### src/rtl/ssl_srcgen.sv
// ssl_srcgen: synthetic 4-channel source for the ssl localiser.
// A 16-bit Fibonacci LFSR feeds an NDATA-deep history shift register.
// Channel 0 carries the newest sample. Channels 1..3 carry copies of it,
// delayed by the programmed amounts dA/dB/dC.
// Ports:
//   clk            rising-edge clock
//   erst           synchronous active-high reset
//   en             sample strobe (one new sample per enabled cycle)
//   load           latch dIdA/dIdB/dIdC and restart the fill phase
//   dIdA/dIdB/dIdC delay requests for channels 1..3, in samples
//   dout           [0] reference, [1..3] delayed copies
//   valid          every channel carries a history-backed sample
//   busy           history still priming after a load
module ssl_srcgen #(
   parameter int unsigned NDATA     = 128,
   parameter logic [15:0] LFSR_SEED = 16'hACE1
) (
   input  logic                     clk,
   input  logic                     erst,
   input  logic                     en,
   input  logic                     load,
   input  logic [$clog2(NDATA)-1:0] dIdA,
   input  logic [$clog2(NDATA)-1:0] dIdB,
   input  logic [$clog2(NDATA)-1:0] dIdC,
   output logic [3:0]               dout,
   output logic                     valid,
   output logic                     busy
);

   localparam int unsigned NDATA_LOG = $clog2(NDATA);
   localparam int unsigned CNT_W     = NDATA_LOG + 1;
   // An all-zero seed would lock the LFSR, so it falls back to the default.
   localparam logic [15:0] SEED      = (LFSR_SEED == 16'h0000) ? 16'hACE1 : LFSR_SEED;

   typedef enum logic [1:0] {IDLE, FILL, RUN} state_t;

   state_t               state, state_d;
   logic [15:0]          lfsr, lfsr_d;
   logic [NDATA-1:0]     hist, hist_d;
   logic [NDATA_LOG-1:0] da, db, dc, da_d, db_d, dc_d;
   logic [CNT_W-1:0]     cnt, cnt_d;
   logic                 fb;

   // State register
   always_ff @(posedge clk) begin
      if (erst) begin
         state <= IDLE;
         lfsr  <= SEED;
         hist  <= '0;
         da    <= '0;
         db    <= '0;
         dc    <= '0;
         cnt   <= '0;
      end else begin
         state <= state_d;
         lfsr  <= lfsr_d;
         hist  <= hist_d;
         da    <= da_d;
         db    <= db_d;
         dc    <= dc_d;
         cnt   <= cnt_d;
      end
   end

   // Next-state: sample generation, delay latching and fill counting
   always_comb begin
      state_d = state;
      lfsr_d  = lfsr;
      hist_d  = hist;
      da_d    = da;
      db_d    = db;
      dc_d    = dc;
      cnt_d   = cnt;
      fb      = lfsr[15] ^ lfsr[13] ^ lfsr[12] ^ lfsr[10];

      // The generator runs in every state; only the qualification changes.
      if (en) begin
         lfsr_d = {lfsr[14:0], fb};
         hist_d = {hist[NDATA-2:0], fb};
      end

      // A load takes priority over counting, so the en that arrives with it
      // is not counted toward the fill.
      if (load) begin
         da_d    = dIdA;
         db_d    = dIdB;
         dc_d    = dIdC;
         cnt_d   = '0;
         state_d = FILL;
      end else begin
         case (state)
            FILL: begin
               if (en) begin
                  cnt_d = cnt + CNT_W'(1);
                  if (cnt == CNT_W'(NDATA - 1)) begin
                     state_d = RUN;
                  end
               end
            end
            default: ;
         endcase
      end
   end

   // Output decode from registered state
   assign dout  = {hist[dc], hist[db], hist[da], hist[0]};
   assign valid = (state == RUN);
   assign busy  = (state == FILL);

endmodule
### config.mk
export PLATFORM = asap7
export DESIGN_NAME = ssl_srcgen
export DESIGN_NICKNAME = d
export VERILOG_FILES = /design/src/rtl/ssl_srcgen.sv
export SDC_FILE = /design/constraint.sdc
export NUM_CORES = 1
export LEC_CHECK = 0
export ABC_CLOCK_PERIOD_IN_PS = 270
export BUFFER_PORTS_ARGS = -buffer_cell BUFx4_ASAP7_75t_R
export CAP_MARGIN = 0
export CORE_MARGIN = 1
export CORE_UTILIZATION = 63
export CORNER = BC
export CTS_CLUSTER_SIZE = 8
export DETAILED_ROUTE_END_ITERATION = 6
export PLACE_DENSITY = 0.83
export SLEW_MARGIN = 20
export SYNTH_ARGS = -nofsm -noshare
export SYNTH_HDL_FRONTEND = slang
export SYNTH_SLANG_ARGS = --single-unit
### constraint.sdc
# times in ps, capacitances in fF
create_clock -name clk -period 270 [get_ports clk]
set_input_delay 54 -clock clk [delete_from_list [all_inputs] [get_ports clk]]
set_output_delay 54 -clock clk [all_outputs]
set_load 1 [all_outputs]
# --- Yosys cells after proc, flatten, opt, wreduce, memory -nomap -nowiden ---
# Cells that the tools add are included.
word_totals:
  inputBits: 25
  ram_bits: 0
  wordCells: 35
  latchBits: 0
  mem_bits_ro: 0
  register_bits: 175
  n_memories: 0
op_classes:
  eq_ne: 3
  muxes: 10
  n_addsub: 1
  bitwise_logic: 3
  mul: 0
  n_shift: 0
  div_mod_pow: 0
  magnitude_cmp: 3
  reduce_logical: 7
op_table:
  columns: ["operator", "count"]
  rows:
  - ["7-bit by 8-bit < comparator with 1-bit output, second input constant", 3]
  - ["1-bit binary-select mux with 7-bit select", 3]
  - ["8-bit by 1-bit adder with 8-bit output, second input constant", 1]
  - ["8-bit by 7-bit equality test with 1-bit output, second input constant", 1]
  - ["1-bit 2-to-1 mux", 7]
  - ["3-bit AND reduction", 2]
  - ["2-bit nonzero test", 3]
  - ["1-bit XOR", 3]
  - ["2-bit by 1-bit equality test with 1-bit output, second input constant", 1]
  - ["2-bit equality test, second input constant", 1]
  - ["2-bit AND reduction", 1]
  - ["2-bit OR reduction", 1]

# --- Longest topological paths before layout ---
# Gate-level depths: netlist of run 1.
logic_depth:
  ltp_word: 5
  depth_mapped: 8
  depth_no_buf: 6

# --- Worst setup path before layout of run 1 ---
# OpenSTA, ideal clock, no wires.
synth_timing:
  path_kind: "register -> output"
  from: "reg da[0]"
  to: "out dout[1]"
  slack_ps: 20.7
  arrival_time_ps: 195.3
  path_buffers: 2
  stages_incl_launch_ff: 9
  path_cell_list: "DFFHQNx1 -> BUFx6f -> BUFx3 -> NOR2x1 -> AO21x1 -> AO221x1 -> OA221x2 -> OR4x1 -> AND3x1"
synth_between:
  elab_chain_cells: 2
synth_lines:
  columns: ["element", "line_no", "rtl"]
  rows:
  - ["start: declaration", "40", "logic [NDATA_LOG-1:0] da, db, dc, da_d, db_d, dc_d;"]
  - ["start signal: assignment", "50", "da <= '0;"]
  - ["start signal: assignment", "58", "da <= da_d;"]
  - ["1-bit binary-select mux with 7-bit select", "106", "assign dout = {hist[dc], hist[db], hist[da], hist[0]};"]
  - ["1-bit 2-to-1 mux (implied by the code)", "106", null]
  - ["end: declaration", "25", "output logic [3:0] dout,"]
# No other way between the ends. The select of a mux whose other input is x is not followed.

# --- Worst setup path after layout of run 1 ---
layout_timing:
  from: "reg dc[0]"
  to: "out dout[3]"
layout_between:
  elab_chain_cells: 2
layout_lines:
  columns: ["element", "line_no", "rtl"]
  rows:
  - ["start: declaration", "40", null]
  - ["start signal: assignment", "52", "dc <= '0;"]
  - ["start signal: assignment", "60", "dc <= dc_d;"]
  - ["1-bit binary-select mux with 7-bit select", "106", null]
  - ["1-bit 2-to-1 mux (implied by the code)", "106", null]
# No other way between the ends. The select of a mux whose other input is x is not followed.

==> metrics.md, run 1 <==
| Metric | Value |
|---|---|
| Status | `complete, but fails checks` |
| Failing checks | `setup timing` |
| Vias in the first global route | `10,780` |
| Die W | `18.05 um` |
| Fin. Hold Viols | `0` |
| Final count of negative-setup-slack endpoints | `3` |
| Port bufs | `30` |
| Pin count of the biggest net entering global routing | `102` |
| Routed wire length | `3.637 mm` |
| Slew Limit Fails | `0` |
| Fraction of layout cells with a size suffix above 1 | `0.3893` |
| Yosys top cell by area | `DFFHQNx1` |
| Syn Area/Cell | `0.1203 um^2` |
| 1st-iter DRT viols | `447` |
| Worst setup EP type | `output port` |
| Design area | `177.4 um^2` |
| Slew headroom | `0.03712` |
| First-pass GRT wire length | `5.489 mm` |
| Final RePlAce weighted congestion | `around 0.62` |
| Max_cap viols | `0` |
| WHS Path Cells | `2` |
| Ant. Diodes | `0` |
| Filler cell count | `1,215` |
| PD cells | `15,340 nW/um^2` |
| Simple-gate portion of the synthesized area | `0.2185` |
| Initial core utilization | `0.6376` |
| Final nets | `1,371` |
| IO Pins | `31` |
| Final worst slack | `-87.95 ps` |
| Unrepaired setup endpoints after global routing | `yes` |
| Synthesized net count | `1,374` |
| Lkg Pwr | `116.8 nW` |
| Util after Layout | `0.6966` |
| Xor-xnor portion of the synthesized cell area | `0.005927` |
| Post-DP HPWL | `2.467 mm` |
| Clk_skew | `7.202 ps` |
| Area growth syn-to-layout | `9.250%` |
| Worst-margin pin slew | `308.1 ps` |
| Clock buffer depth | `2` |
| Clock Latency Late Sink | `just under 70 ps` |
| DRC violations left | `0` |
| Clk sinks | `175` |
| Ranking of synthesized cells by area | `DFFHQNx1 31%, OA211x2 18%, NAND2x1 14%` |
| Placeable Area | `254.6 um^2` |
| Drt wl/cell | `2.462 um` |
| Post-placement cell area | `166.9 um^2` |
| Tcrit/Tclk final | `1.326` |
| Compound-Gate Fraction of Synth Area | `0.3528` |
| TritonCTS Buffers | `17` |
| Yosys warning count | `1` |
| Seq/Total Area, Yosys | `0.3143` |
| Worst vdd rail ir drop | `5.847 mV` |
| Overall power | `between 0.002 and 0.003 W` |
| CTS clk-pin slew, worst paths | `20 ps` |
| Worst Path Required | `216 ps` |
| Distinct cells, synth | `24` |
| Row count | `between 50 and 60` |
| GRT Overall Usage | `0.1308` |
| Largest family of logic cells by synthesized area | `compound AO/OA/AOI/OAI gates` |
| Detail-routed via count per cell | `between 8 and 9` |
| Worst hold-check path type | `input port to flop` |
| Drt first pass iters | `4` |
| Setup Crit Path Kind | `flop to output port` |
| Die area | `325.9 um^2` |
| Worst-path fanout max | `8` |
| Global route total overflow | `0` |
| Reg2Reg Depth | `6` |
| Clock Root Buffer | `BUFx4` |
| Mapped Cells | `1,349` |
| Top cell type's share of synthesized area | `0.3143` |
| Syn Std Cell Area | `~160 um^2` |
| CTS H-tree lvls | `4` |
| Vias post-DR | `12,500` |
| TNS Setup | `-260.1 ps` |
| Crit path time final | `357.9 ps` |
| Fmax | `2794 MHz` |
| Flop and latch count out of synthesis | `175` |
| Startpoint Class | `flop` |
| TritonCTS clock tree | `built` |
| Adder-cell area share of the yosys netlist | `0` |
| Die Y | `18.05 um` |
| Worst endpoint data arrival time | `304 ps` |
| Residual antenna-violating net count after detailed routing | `0` |
==> kinds of logic (layout without fill, tap and decap cells) <==
| kind of cell | Yosys count | after routing |
|---|---|---|
| XOR/XNOR | 6 | 6 |
| buffers and inverters | 277 | 287 |
| AO/OA/AOI/OAI | 487 | 487 |
| AND/OR/NAND/NOR | 404 | 404 |
| flip-flops | 175 | 175 |
==> what timing repair did <==
item                       in CTS  in global routing
resized for setup              19                 21
pin swaps                       1                  6
cloned                          1                  8
setup endpoints to repair       3                  3
hold buffers                    1                  0
setup buffers                   4                  2
hold endpoints to repair        1                  0
==> report_power, final <==
group | switching [W] | total [W] | internal (W)
Sequential | 0.0000815 | 0.00112 | 0.00104
Clock | 0.000487 | 0.000907 | 0.000419
Combinational | 0.000317 | 0.000690 | 0.000373
==> cells in the mapped netlist <==
cell and n:
AND2x2 13, AND3x1 8, AO21x1 104, AO221x1 48
BUFx2 127, BUFx3 20, BUFx4f 4, BUFx6f 5
DFFHQNx1 175, INVx1 117, INVx3 4, NAND2x1 268
NOR2x1 105, OA211x2 252, OA21x2 54, OA221x2 24
OA33x2 3, OAI21x1 2, OR2x2 1, OR3x1 1
OR4x1 7, OR5x1 1, XNOR2x2 3, XOR2x2 3
==> flip-flops by register name (all words and copies together), names as in the netlist <==
signal	cells
cnt	8
da	7
db	7
dc	7
hist	128
lfsr	16
state	2
==> metal layers <==
layer  global-route usage  up-vias  routed length, um
M7                      0        -                  0
M6                      0        0                  5
M5                0.02329        4                 74
M4                0.03180       85                533
M3                 0.2645     1033               1764
M2                 0.3171     6681               1260
M1                      -     4693                  -
==> layout by cell type (no fill, tap or decap), types with 2 or more instances in the layout <==
cell type / n
OA21x2: 54
OA211x2: 252
XNOR2x2: 3
AND3x1: 7
BUFx4: 30
OA33x2: 3
INVx5: 2
BUFx3: 42
BUFx10: 16
INVx1: 116
XOR2x2: 3
NOR2x1: 105
INVx3: 4
DFFHQNx3: 3
OA221x2: 24
AO221x1: 48
AND2x2: 13
BUFx4f: 16
AO21x1: 104
BUFx12f: 15
NAND2x1: 267
OR4x1: 7
INVx8: 3
OAI21x1: 2
INVx6: 3
BUFx6f: 32
CKINVDCx8: 2
DFFHQNx1: 172
==> metrics by stage <==
stage | hold WS, ps | std cells | worst slack, ps
floorplan | 42.15 | 1349 | 20.72
global placement | 43.34 | 1429 | -12.34
detailed placement | 43.80 | 1429 | -13.25
CTS | 6.843 | 1467 | -80.54
global route | 3.958 | 1477 | -93.26
finish | 6.101 | 1477 | -87.95
==> layout make-up <==
cell class | count | area, um^2 | area share
flip-flops and latches | 175 | 51.12 | 0.2882
well taps | 118 | 3.441 | 0.01940
multi-input cells | 897 | 93.78 | 0.5287
repair buffers | 134 | 17.06 | 0.09618
clock inverters | 14 | 3.062 | 0.01726
clock buffers | 18 | 3.485 | 0.01965
inverters | 121 | 5.424 | 0.03058
==> path summary, 6_finish.rpt <==
kind	from	end	slack (ps)
max	dc[0]	dout[3]	-88
min	dIdA[5]	da[5]	6
max reg2reg	state[1]	state[0]	59
min reg2reg	lfsr[5]	lfsr[5]	44
==> critical path, stage by stage, from the launching register on <==
cell	delay, ps
DFFHQNx3	56
BUFx12f	18
BUFx12f	19
NAND2x1	6
OA211x2	26
OA21x2	18
OA221x2	23
OA33x2	30
AND3x1	15
BUFx4f	14
(Power assumes the default switching activity.)
==> run 2: changes to the inputs <==
--- a/config.mk
+++ b/config.mk
@@ -5,11 +5,12 @@
 export SDC_FILE = /design/constraint.sdc
 export NUM_CORES = 1
 export LEC_CHECK = 0
+export ABC_AREA = 1
 export ABC_CLOCK_PERIOD_IN_PS = 270
 export BUFFER_PORTS_ARGS = -buffer_cell BUFx4_ASAP7_75t_R
 export CAP_MARGIN = 0
 export CORE_MARGIN = 1
-export CORE_UTILIZATION = 63
+export CORE_UTILIZATION = 64
 export CORNER = BC
 export CTS_CLUSTER_SIZE = 8
 export DETAILED_ROUTE_END_ITERATION = 6
==> run 2 against run 1 <==
Net effect: die area rose by 11%; global-route usage increased by 1.3 points; worst hold slack worse by 0.61 ps; sequential cell count did not move; sequential power decreased by 4%; wire length is 18% higher; setup slack better by 22 ps; largest cell class unchanged; sequential share of layout area decreased by 3.3 points; combinational power up 23%; the flow still finishes with violations (setup timing); via count is 13% higher; critical endpoint is now dout[1]; largest power group unchanged; first-iteration DRC count shrank 36%.
==> metrics.md, run 2 <==
| Metric | Value |
|---|---|
| Top post-synthesis cells by count | `379 x OA21x2, 348 x NAND2x1, 281 x AOI21x1 (was 268 x NAND2x1, 252 x OA211x2, 175 x DFFHQNx1)` |
| Slowest stage cell, crit path | `DFFHQNx2 (was DFFHQNx3)` |
| CP Cell Sequence | `INVx4 > BUFx12f > OA21x2 > NAND2x1 > NAND2x1 > AOI21x1 > OAI21x1 > AOI21x1 > OAI21x1 > NAND2x2 > BUFx4 (was BUFx12f > BUFx12f > NAND2x1 > OA211x2 > OA21x2 > OA221x2 > OA33x2 > AND3x1 > BUFx4f)` |
| Top FF cell, synth | `DFFHQNx1 (unchanged)` |
| DRC violations left | `0 (unchanged)` |
| Status | `complete, but fails checks (unchanged)` |
| Drt wl/cell | `2.486 um (was 2.462 um)` |
| Slew Limit Fails | `0 (unchanged)` |
| Clock share of power | `0.348 (was 0.333)` |
| Worst Hold End | `hist[0] (was da[5])` |
| Max_cap viols | `0 (unchanged)` |
| Fin cells | `1,727 (was 1,477)` |
| Ranking of synthesized cells by area | `DFFHQNx1 28%, OA21x2 21%, AOI21x1 18% (was DFFHQNx1 31%, OA211x2 18%, NAND2x1 14%)` |
| M3 WL | `2.216 mm (was 1.764 mm)` |
| R2r startpoint | `state[0] (was state[1])` |
| Worst-margin pin slew | `218.7 ps (was 308.1 ps)` |
| TritonCTS clock tree | `built (unchanged)` |
| Pin count of the biggest net entering global routing | `95 (was 102)` |
| Placeable Area | `283.8 um^2 (was 254.6 um^2)` |
| Worst reg-to-reg setup slack | `78 ps (was 59 ps)` |
| Syn Area/Cell | `0.1161 um^2 (was 0.1203 um^2)` |
| Util after Layout | `0.7051 (was 0.6966)` |
| Final RePlAce weighted congestion | `0.5995 (was 0.6166)` |
| Yosys top cell by area | `DFFHQNx1 (unchanged)` |
| Final worst slack | `-65.83 ps (was -87.95 ps)` |
| Final nets | `1,615 (was 1,371)` |
| Slew headroom | `0.3167 (was 0.03712)` |
| Final count of negative-setup-slack endpoints | `3 (unchanged)` |
| P_int | `0.001970 W (was 0.001835 W)` |
| TNS Setup | `-190.7 ps (was -260.1 ps)` |
| M2 wire length | `1.423 mm (was 1.260 mm)` |
| Vias in the first global route | `12,470 (was 10,780)` |
| Seq/Total Area, Yosys | `0.2762 (was 0.3143)` |
| RR Endpoint | `state[1] (was state[0])` |
| Unrepaired setup endpoints after global routing | `yes (unchanged)` |
| Setup Crit Path Kind | `flop to output port (unchanged)` |
| Switching Fraction | `0.3349 (was 0.3256)` |
| Sw Pwr | `0.0009921 W (was 0.0008859 W)` |
| CTS clk-pin slew, worst paths | `15 ps (was 20 ps)` |
| Lkg Pwr | `131.1 nW (was 116.8 nW)` |
| TritonCTS Buffers | `17 (unchanged)` |
| Worst endpoint data arrival time | `282 ps (was 304 ps)` |
| Post-DP HPWL | `2.715 mm (was 2.467 mm)` |
| Max reg flops | `128 (unchanged)` |
| Worst Hold Slack | `5.489 ps (was 6.101 ps)` |
| Hold path startpoint | `erst (was dIdA[5])` |
| Worst setup EP type | `output port (unchanged)` |
| GRT Overall Usage | `0.1436 (was 0.1308)` |
| DP Cell Count | `1,674 (was 1,429)` |
| Clock Root Buffer | `BUFx4 (unchanged)` |
| Worst hold-check path type | `input port to flop (unchanged)` |
| IO Pins | `31 (unchanged)` |
| Worst-path fanout max | `21 (was 8)` |
| Reg with most FFs | `hist (unchanged)` |
| Yosys warning count | `1 (unchanged)` |
| Port bufs | `30 (unchanged)` |
| Worst vdd rail ir drop | `7.050 mV (was 5.847 mV)` |
| Clk_skew | `5.110 ps (was 7.202 ps)` |
| Vias post-DR | `14,150 (was 12,500)` |
| Top cell type's share of synthesized area | `0.2762 (was 0.3143)` |
| Startpoint Class | `flop (unchanged)` |
| Async S/R FF share, synth | `0 (unchanged)` |
| Initial core utilization | `0.6510 (was 0.6376)` |
| Residual antenna-violating net count after detailed routing | `0 (unchanged)` |
| Tcrit/Tclk final | `1.244 (was 1.326)` |
| Logic gate share of total power | `0.287 (was 0.254)` |
| Ant. Diodes | `0 (unchanged)` |
| Post-CTS Hold Fix Bufs | `0 (was 1)` |
| Clk sinks | `175 (unchanged)` |
| Clock Latency Late Sink | `66 ps (was 70 ps)` |
| Routed wire length | `4.293 mm (was 3.637 mm)` |
| Die W | `18.99 um (was 18.05 um)` |
| Most frequent cells in the layout | `379 x OA21x2, 346 x NAND2x1, 281 x AOI21x1, 170 x DFFHQNx1, 155 x INVx1 (was 267 x NAND2x1, 252 x OA211x2, 172 x DFFHQNx1, 116 x INVx1, 105 x NOR2x1)` |
| Most common cell after layout, fill and taps aside | `OA21x2 (was NAND2x1)` |
| Synthesized net count | `1,616 (was 1,374)` |
| Crit path time final | `335.8 ps (was 357.9 ps)` |
| Flop and latch count out of synthesis | `175 (unchanged)` |
| Part of the power in registers | `0.365 (was 0.413)` |
| M4 wire len | `523 um (was 533 um)` |
| Failing checks | `setup timing (unchanged)` |
| WHS Path Cells | `2 (unchanged)` |
| Worst Path Required | `216 ps (about the same)` |
| 1st-iter DRT viols | `285 (was 447)` |
| Reg2Reg Depth | `8 (was 6)` |
| Area growth syn-to-layout | `8.300% (was 9.250%)` |
| Clock buffer depth | `2 (unchanged)` |
| Row count | `62 (was 59)` |
| Die area | `360.7 um^2 (was 325.9 um^2)` |
| Global route total overflow | `0 (unchanged)` |
| CTS H-tree lvls | `4 (unchanged)` |
| Drt first pass iters | `4 (unchanged)` |
| Mapped Cells | `1,591 (was 1,349)` |
| Top Registers | `hist (128), lfsr (16), cnt (8) (unchanged)` |
| Distinct cells, synth | `25 (was 24)` |
| Die Y | `18.99 um (was 18.05 um)` |
| Detail-routed via count per cell | `8.193 (was 8.460)` |
| First-pass GRT wire length | `6.597 mm (was 5.489 mm)` |
| Fmax | `2978 MHz (was 2794 MHz)` |
| PD cells | `14,800 nW/um^2 (was 15,340 nW/um^2)` |
| Fin. Hold Viols | `0 (unchanged)` |
| Count leader, synth | `OA21x2 (was NAND2x1)` |
| Critical Path Max Stage Delay | `52 ps (was 56 ps)` |
| Fraction of layout cells with a size suffix above 1 | `0.3437 (was 0.3893)` |
| Syn Std Cell Area | `184.8 um^2 (was 162.3 um^2)` |
[run 2: changes by cell type in the layout (fill, tap and decap cells not counted), sizes merged, moves of 7 or more]
| cell | before | now |
|---|---|---|
| AND2 | 13 | 1 |
| BUF | 152 | 131 |
| OA21 | 54 | 379 |
| NOR2 | 105 | 11 |
| AO221 | 48 | 0 |
| OA221 | 24 | 0 |
| OR4 | 7 | 0 |
| NAND2 | 268 | 349 |
| OAI21 | 2 | 57 |
| OA211 | 252 | 0 |
| AO21 | 104 | 21 |
| INV | 129 | 177 |
| AOI21 | 0 | 281 |
[run 2: timing repair]
item,4_1_cts,5_1_grt
setup endpoints to repair,3,3
gates cloned,14,3
pin swaps,24,9
setup buffers,4,0
endpoints found under the hold margin,0,0
resized for setup,50,10
[run 2: layer usage]
metal,up-vias,global-route usage,share of wire
M7,-,0,0
M6,0,0,0
M5,0,0.03393,0.030
M4,139,0.03020,0.12
M3,1069,0.3059,0.52
M2,7710,0.3259,0.33
M1,5231,-,-
[run 2: power groups by stage]
stage | clock network [W] | registers, W | logic [W]
floorplan | 0 | 0.00110 | 0.000712
global placement | 0 | 0.00111 | 0.000780
detailed placement | 0 | 0.00111 | 0.000789
CTS | 0.00103 | 0.00108 | 0.000832
global route | 0.00106 | 0.00108 | 0.000875
finish | 0.00103 | 0.00108 | 0.000850
[run 2: kinds of logic after synthesis]
family / share of synthesized area
compound gates: 0.4326
simple gates: 0.1771
buf+inv: 0.1124
flops: 0.2762
xor+xnor: 0.001736
[run 2: how the worst max path moves through the flow]
stage	startpoint	end	slack, ps
after floorplan	da[1]	dout[1]	45
final	da[0]	dout[1]	-66
after detailed placement	dc[0]	dout[3]	5
after global routing	dc[0]	dout[3]	-72
after global placement	dc[0]	dout[3]	7
after CTS	dc[0]	dout[3]	-60
[run 2: per-stage QoR]
stage / worst slack, ps / total power, W / instance area [um^2]
4_1_cts: -60.49 / 0.002942 / 199.2
6_report: -65.83 / 0.002962 / 200.1
2_1_floorplan: 45.12 / 0.001814 / 184.8
3_3_place_gp: 6.589 / 0.001890 / 186.7
5_1_grt: -72.30 / 0.003016 / 200.1
3_5_place_dp: 5.233 / 0.001899 / 186.7
[run 2: cell type report]
class	count	area [um^2]
clock buffer	21	4.913
multi-input combinational	1113	113.1
fill	1298	83.72
timing repair buffer	110	16.48
tap	124	3.616
timing repair inverter	2	0.1458
sequential	175	51.10
inverter	171	8.004
clock inverter	11	2.756
[run 2: worst max-delay path, delay by kind of cell, from the launching register on]
kind	cells	cell delay [ps]
and+or+nand+nor	3	25
buffers and inverters	3	54
DFF	1	52
AOI/OAI and AO/OA	5	75
==> run 3: changes to the inputs <==
==> constraint.sdc (replaced) <==
# times in ps, capacitances in fF
create_clock -name clk -period 270 [get_ports clk]
set_input_delay 54 -clock clk [delete_from_list [all_inputs] [get_ports clk]]
set_output_delay 54 -clock clk [all_outputs]
set_load 2 [all_outputs]
==> run 3 against run 2 <==
Net effect: the flow still finishes with violations (setup timing); non-clock buffer count shrank 6; utilization shrank 1.2 points; largest power group unchanged; sequential cell count is the same; sequential power is essentially flat; critical endpoint is now dout[3].
==> metrics.md, run 3 (synthesized netlist as in run 2, its figures left out) <==
| Metric | Value |
|---|---|
| Status | `complete, but fails checks (unchanged)` |
| Failing checks | `setup timing (unchanged)` |
| Routed wire length | `4.241 mm (was 4.293 mm)` |
| Hold path startpoint | `erst (unchanged)` |
| Slew headroom | `0.3470 (was 0.3167)` |
| Vias post-DR | `14,030 (was 14,150)` |
| Final count of negative-setup-slack endpoints | `3 (unchanged)` |
| M2 GRT Util | `0.3123 (was 0.3259)` |
| Worst vdd rail ir drop | `7.399 mV (was 7.050 mV)` |
| Design area | `196.8 um^2 (was 200.1 um^2)` |
| Drt first pass iters | `4 (unchanged)` |
| Fmax | `2946 MHz (was 2978 MHz)` |
| RR Endpoint | `state[1] (unchanged)` |
| Worst-path fanout max | `19 (was 21)` |
| Clk sinks | `175 (unchanged)` |
| Critical path buffer and inverter count | `3 (unchanged)` |
| Clock Latency Late Sink | `66 ps (about the same)` |
| Worst endpoint data arrival time | `285 ps (was 282 ps)` |
| Reg with most FFs | `hist (unchanged)` |
| Residual antenna-violating net count after detailed routing | `0 (unchanged)` |
| Final worst slack | `-69.41 ps (was -65.83 ps)` |
| Post-CTS Hold Fix Bufs | `0 (unchanged)` |
| Post-DP HPWL | `2.715 mm (about the same)` |
| Crit path depth | `11 (unchanged)` |
| Area growth syn-to-layout | `6.486% (was 8.300%)` |
| DRC violations left | `0 (unchanged)` |
| M4 Usage GRT | `0.02869 (was 0.03020)` |
| Die area | `360.7 um^2 (unchanged)` |
| Most frequent cell on the critical path | `NAND2x1` |
| Vias in the first global route | `12,400 (was 12,470)` |
| Most common cell after layout, fill and taps aside | `OA21x2 (unchanged)` |
| Max_cap viols | `0 (unchanged)` |
| Placeable Area | `283.8 um^2 (unchanged)` |
| Die Y | `18.99 um (unchanged)` |
| Initial core utilization | `0.6510 (unchanged)` |
| R2r startpoint | `state[0] (unchanged)` |
| Worst reg-to-reg setup slack | `76 ps (was 78 ps)` |
| Detail-routed via count per cell | `8.158 (was 8.193)` |
| Slowest stage cell, crit path | `DFFHQNx2 (unchanged)` |
| TritonCTS clock tree | `built (unchanged)` |
| Worst Hold End | `state[0] (was hist[0])` |
| GR peak layer | `M2 (unchanged)` |
| Worst hold-check path type | `input port to flop (unchanged)` |
| Slew Limit Fails | `0 (unchanged)` |
| Post-placement cell area | `186.0 um^2 (was 186.7 um^2)` |
| Tcrit/Tclk final | `1.257 (was 1.244)` |
| GRT Overall Usage | `0.1363 (was 0.1436)` |
| Clock buffer depth | `2 (unchanged)` |
| Reg2Reg Depth | `8 (unchanged)` |
| WHS Path Cells | `2 (unchanged)` |
| Clock Root Buffer | `BUFx4 (unchanged)` |
| Util after Layout | `0.6932 (was 0.7051)` |
| Worst Path Required | `216 ps (about the same)` |
| Top Registers | `hist (128), lfsr (16), cnt (8) (unchanged)` |
| Clk_skew | `4.329 ps (was 5.110 ps)` |
| Crit path time final | `339.4 ps (was 335.8 ps)` |
| First-pass GRT wire length | `6.348 mm (was 6.597 mm)` |
| Ant. Diodes | `0 (unchanged)` |
| Crit path max-delay family | `compound AO/OA/AOI/OAI gates (unchanged)` |
| GR Layer Usage M3 | `0.2916 (was 0.3059)` |
| Global route total overflow | `0 (unchanged)` |
| CTS H-tree lvls | `4 (unchanged)` |
| Most frequent cells in the layout | `379 x OA21x2, 343 x NAND2x1, 281 x AOI21x1, 172 x DFFHQNx1, 155 x INVx1 (was 379 x OA21x2, 346 x NAND2x1, 281 x AOI21x1, 170 x DFFHQNx1, 155 x INVx1)` |
| CTS clk-pin slew, worst paths | `16 ps (was 15 ps)` |
| 1st-iter DRT viols | `279 (was 285)` |
| CP Cell Sequence | `INVx4 > BUFx6f > OA21x2 > NAND2x1 > NAND2x1 > AOI21x1 > OAI21x1 > AOI21x1 > OAI21x1 > NAND2x1 > BUFx4 (was INVx4 > BUFx12f > OA21x2 > NAND2x1 > NAND2x1 > AOI21x1 > OAI21x1 > AOI21x1 > OAI21x1 > NAND2x2 > BUFx4)` |
| Row count | `62 (unchanged)` |
| IO Pins | `31 (unchanged)` |
| Max reg flops | `128 (unchanged)` |
| Fin. Hold Viols | `0 (unchanged)` |
| Die W | `18.99 um (unchanged)` |
| PD cells | `14,250 nW/um^2 (was 14,800 nW/um^2)` |
| Fraction of layout cells with a size suffix above 1 | `0.3415 (was 0.3437)` |
| TritonCTS Buffers | `17 (unchanged)` |
| Setup Crit Path Kind | `flop to output port (unchanged)` |
| Unrepaired setup endpoints after global routing | `yes (unchanged)` |
| Critical Path Max Stage Delay | `49 ps (was 52 ps)` |
| Final nets | `1,608 (was 1,615)` |
| Worst-margin pin slew | `209.0 ps (was 218.7 ps)` |
| Startpoint Class | `flop (unchanged)` |
| Port bufs | `30 (unchanged)` |
| Pin count of the biggest net entering global routing | `95 (unchanged)` |
| Final RePlAce weighted congestion | `0.6087 (was 0.5995)` |
| Worst setup EP type | `output port (unchanged)` |
| Lkg Pwr | `127.5 nW (was 131.1 nW)` |
| Drt wl/cell | `2.466 um (was 2.486 um)` |
-- run 3: changes by cell type in the layout (fill, tap and decap cells not counted), sizes merged --
cell / delta
BUF: -5
CKINVDC: -3
INV: +1
-- run 3: worst register-to-register path, delay by kind of cell (launching register included) --
kind,cells,stage delay [ps]
AND/OR/NAND/NOR,6,118
flip-flops,1,46
buffers and inverters,1,11
AO/OA/AOI/OAI,1,10
-- run 3: how the worst max path moves through the flow --
stage | from | to | slack (ps)
final | dc[0] | dout[3] | -69
after global routing | dc[0] | dout[3] | -74
after CTS | da[0] | dout[1] | -61
after detailed placement | db[0] | dout[2] | 4
after global placement | db[0] | dout[2] | 5
after floorplan | da[0] | dout[1] | 43
-- run 3: final cells by class --
type | count | area, um^2
Clock inverter | 10 | 1.895
Timing Repair Buffer | 104 | 14.59
Inverter | 171 | 8.004
Tap cell | 124 | 3.616
Fill cell | 1442 | 87.07
Sequential cell | 175 | 51.07
Multi-Input combinational cell | 1113 | 113.3
Timing Repair inverter | 1 | 0.07290
Clock buffer | 22 | 4.228
-- run 3: report_power, final --
| part | leakage [nW] | internal [W] | switching (W) |
|---|---|---|---|
| Clock | 4.83 | 0.000461 | 0.000423 |
| Combinational | 94.4 | 0.000351 | 0.000486 |
| Sequential | 28.2 | 0.00104 | 0.0000399 |
| Total | 127 | 0.00185 | 0.000949 |
-- run 3: timing repair --
| action | in CTS | in global routing |
|---|---|---|
| setup endpoints to repair | 3 | 3 |
| setup buffers | 0 | 2 |
| pin swaps | 3 | 21 |
| gates cloned | 3 | 10 |
| gates resized for setup | 28 | 27 |
| hold endpoints to repair | 0 | 0 |
-- run 3: per-stage QoR --
step	power [W]	setup slack [ps]	hold WS [ps]	TNS, ps	instances
final	0.002804	-69.41	5.518	-202.5	1720
after floorplan	0.001816	43.42	33.74	0	1591
after global routing	0.002865	-74.34	1.143	-220.9	1720
after CTS	0.002766	-60.56	3.740	-181.3	1708
after global placement	0.001887	5.264	34.64	0	1673
after detailed placement	0.001896	3.922	34.82	0	1673
-- run 3: routing by layer --
layer	routed length [um]	share of wire
M7	0	0
M6	0	0
M5	109	0.026
M4	530	0.12
M3	2199	0.52
M2	1401	0.33
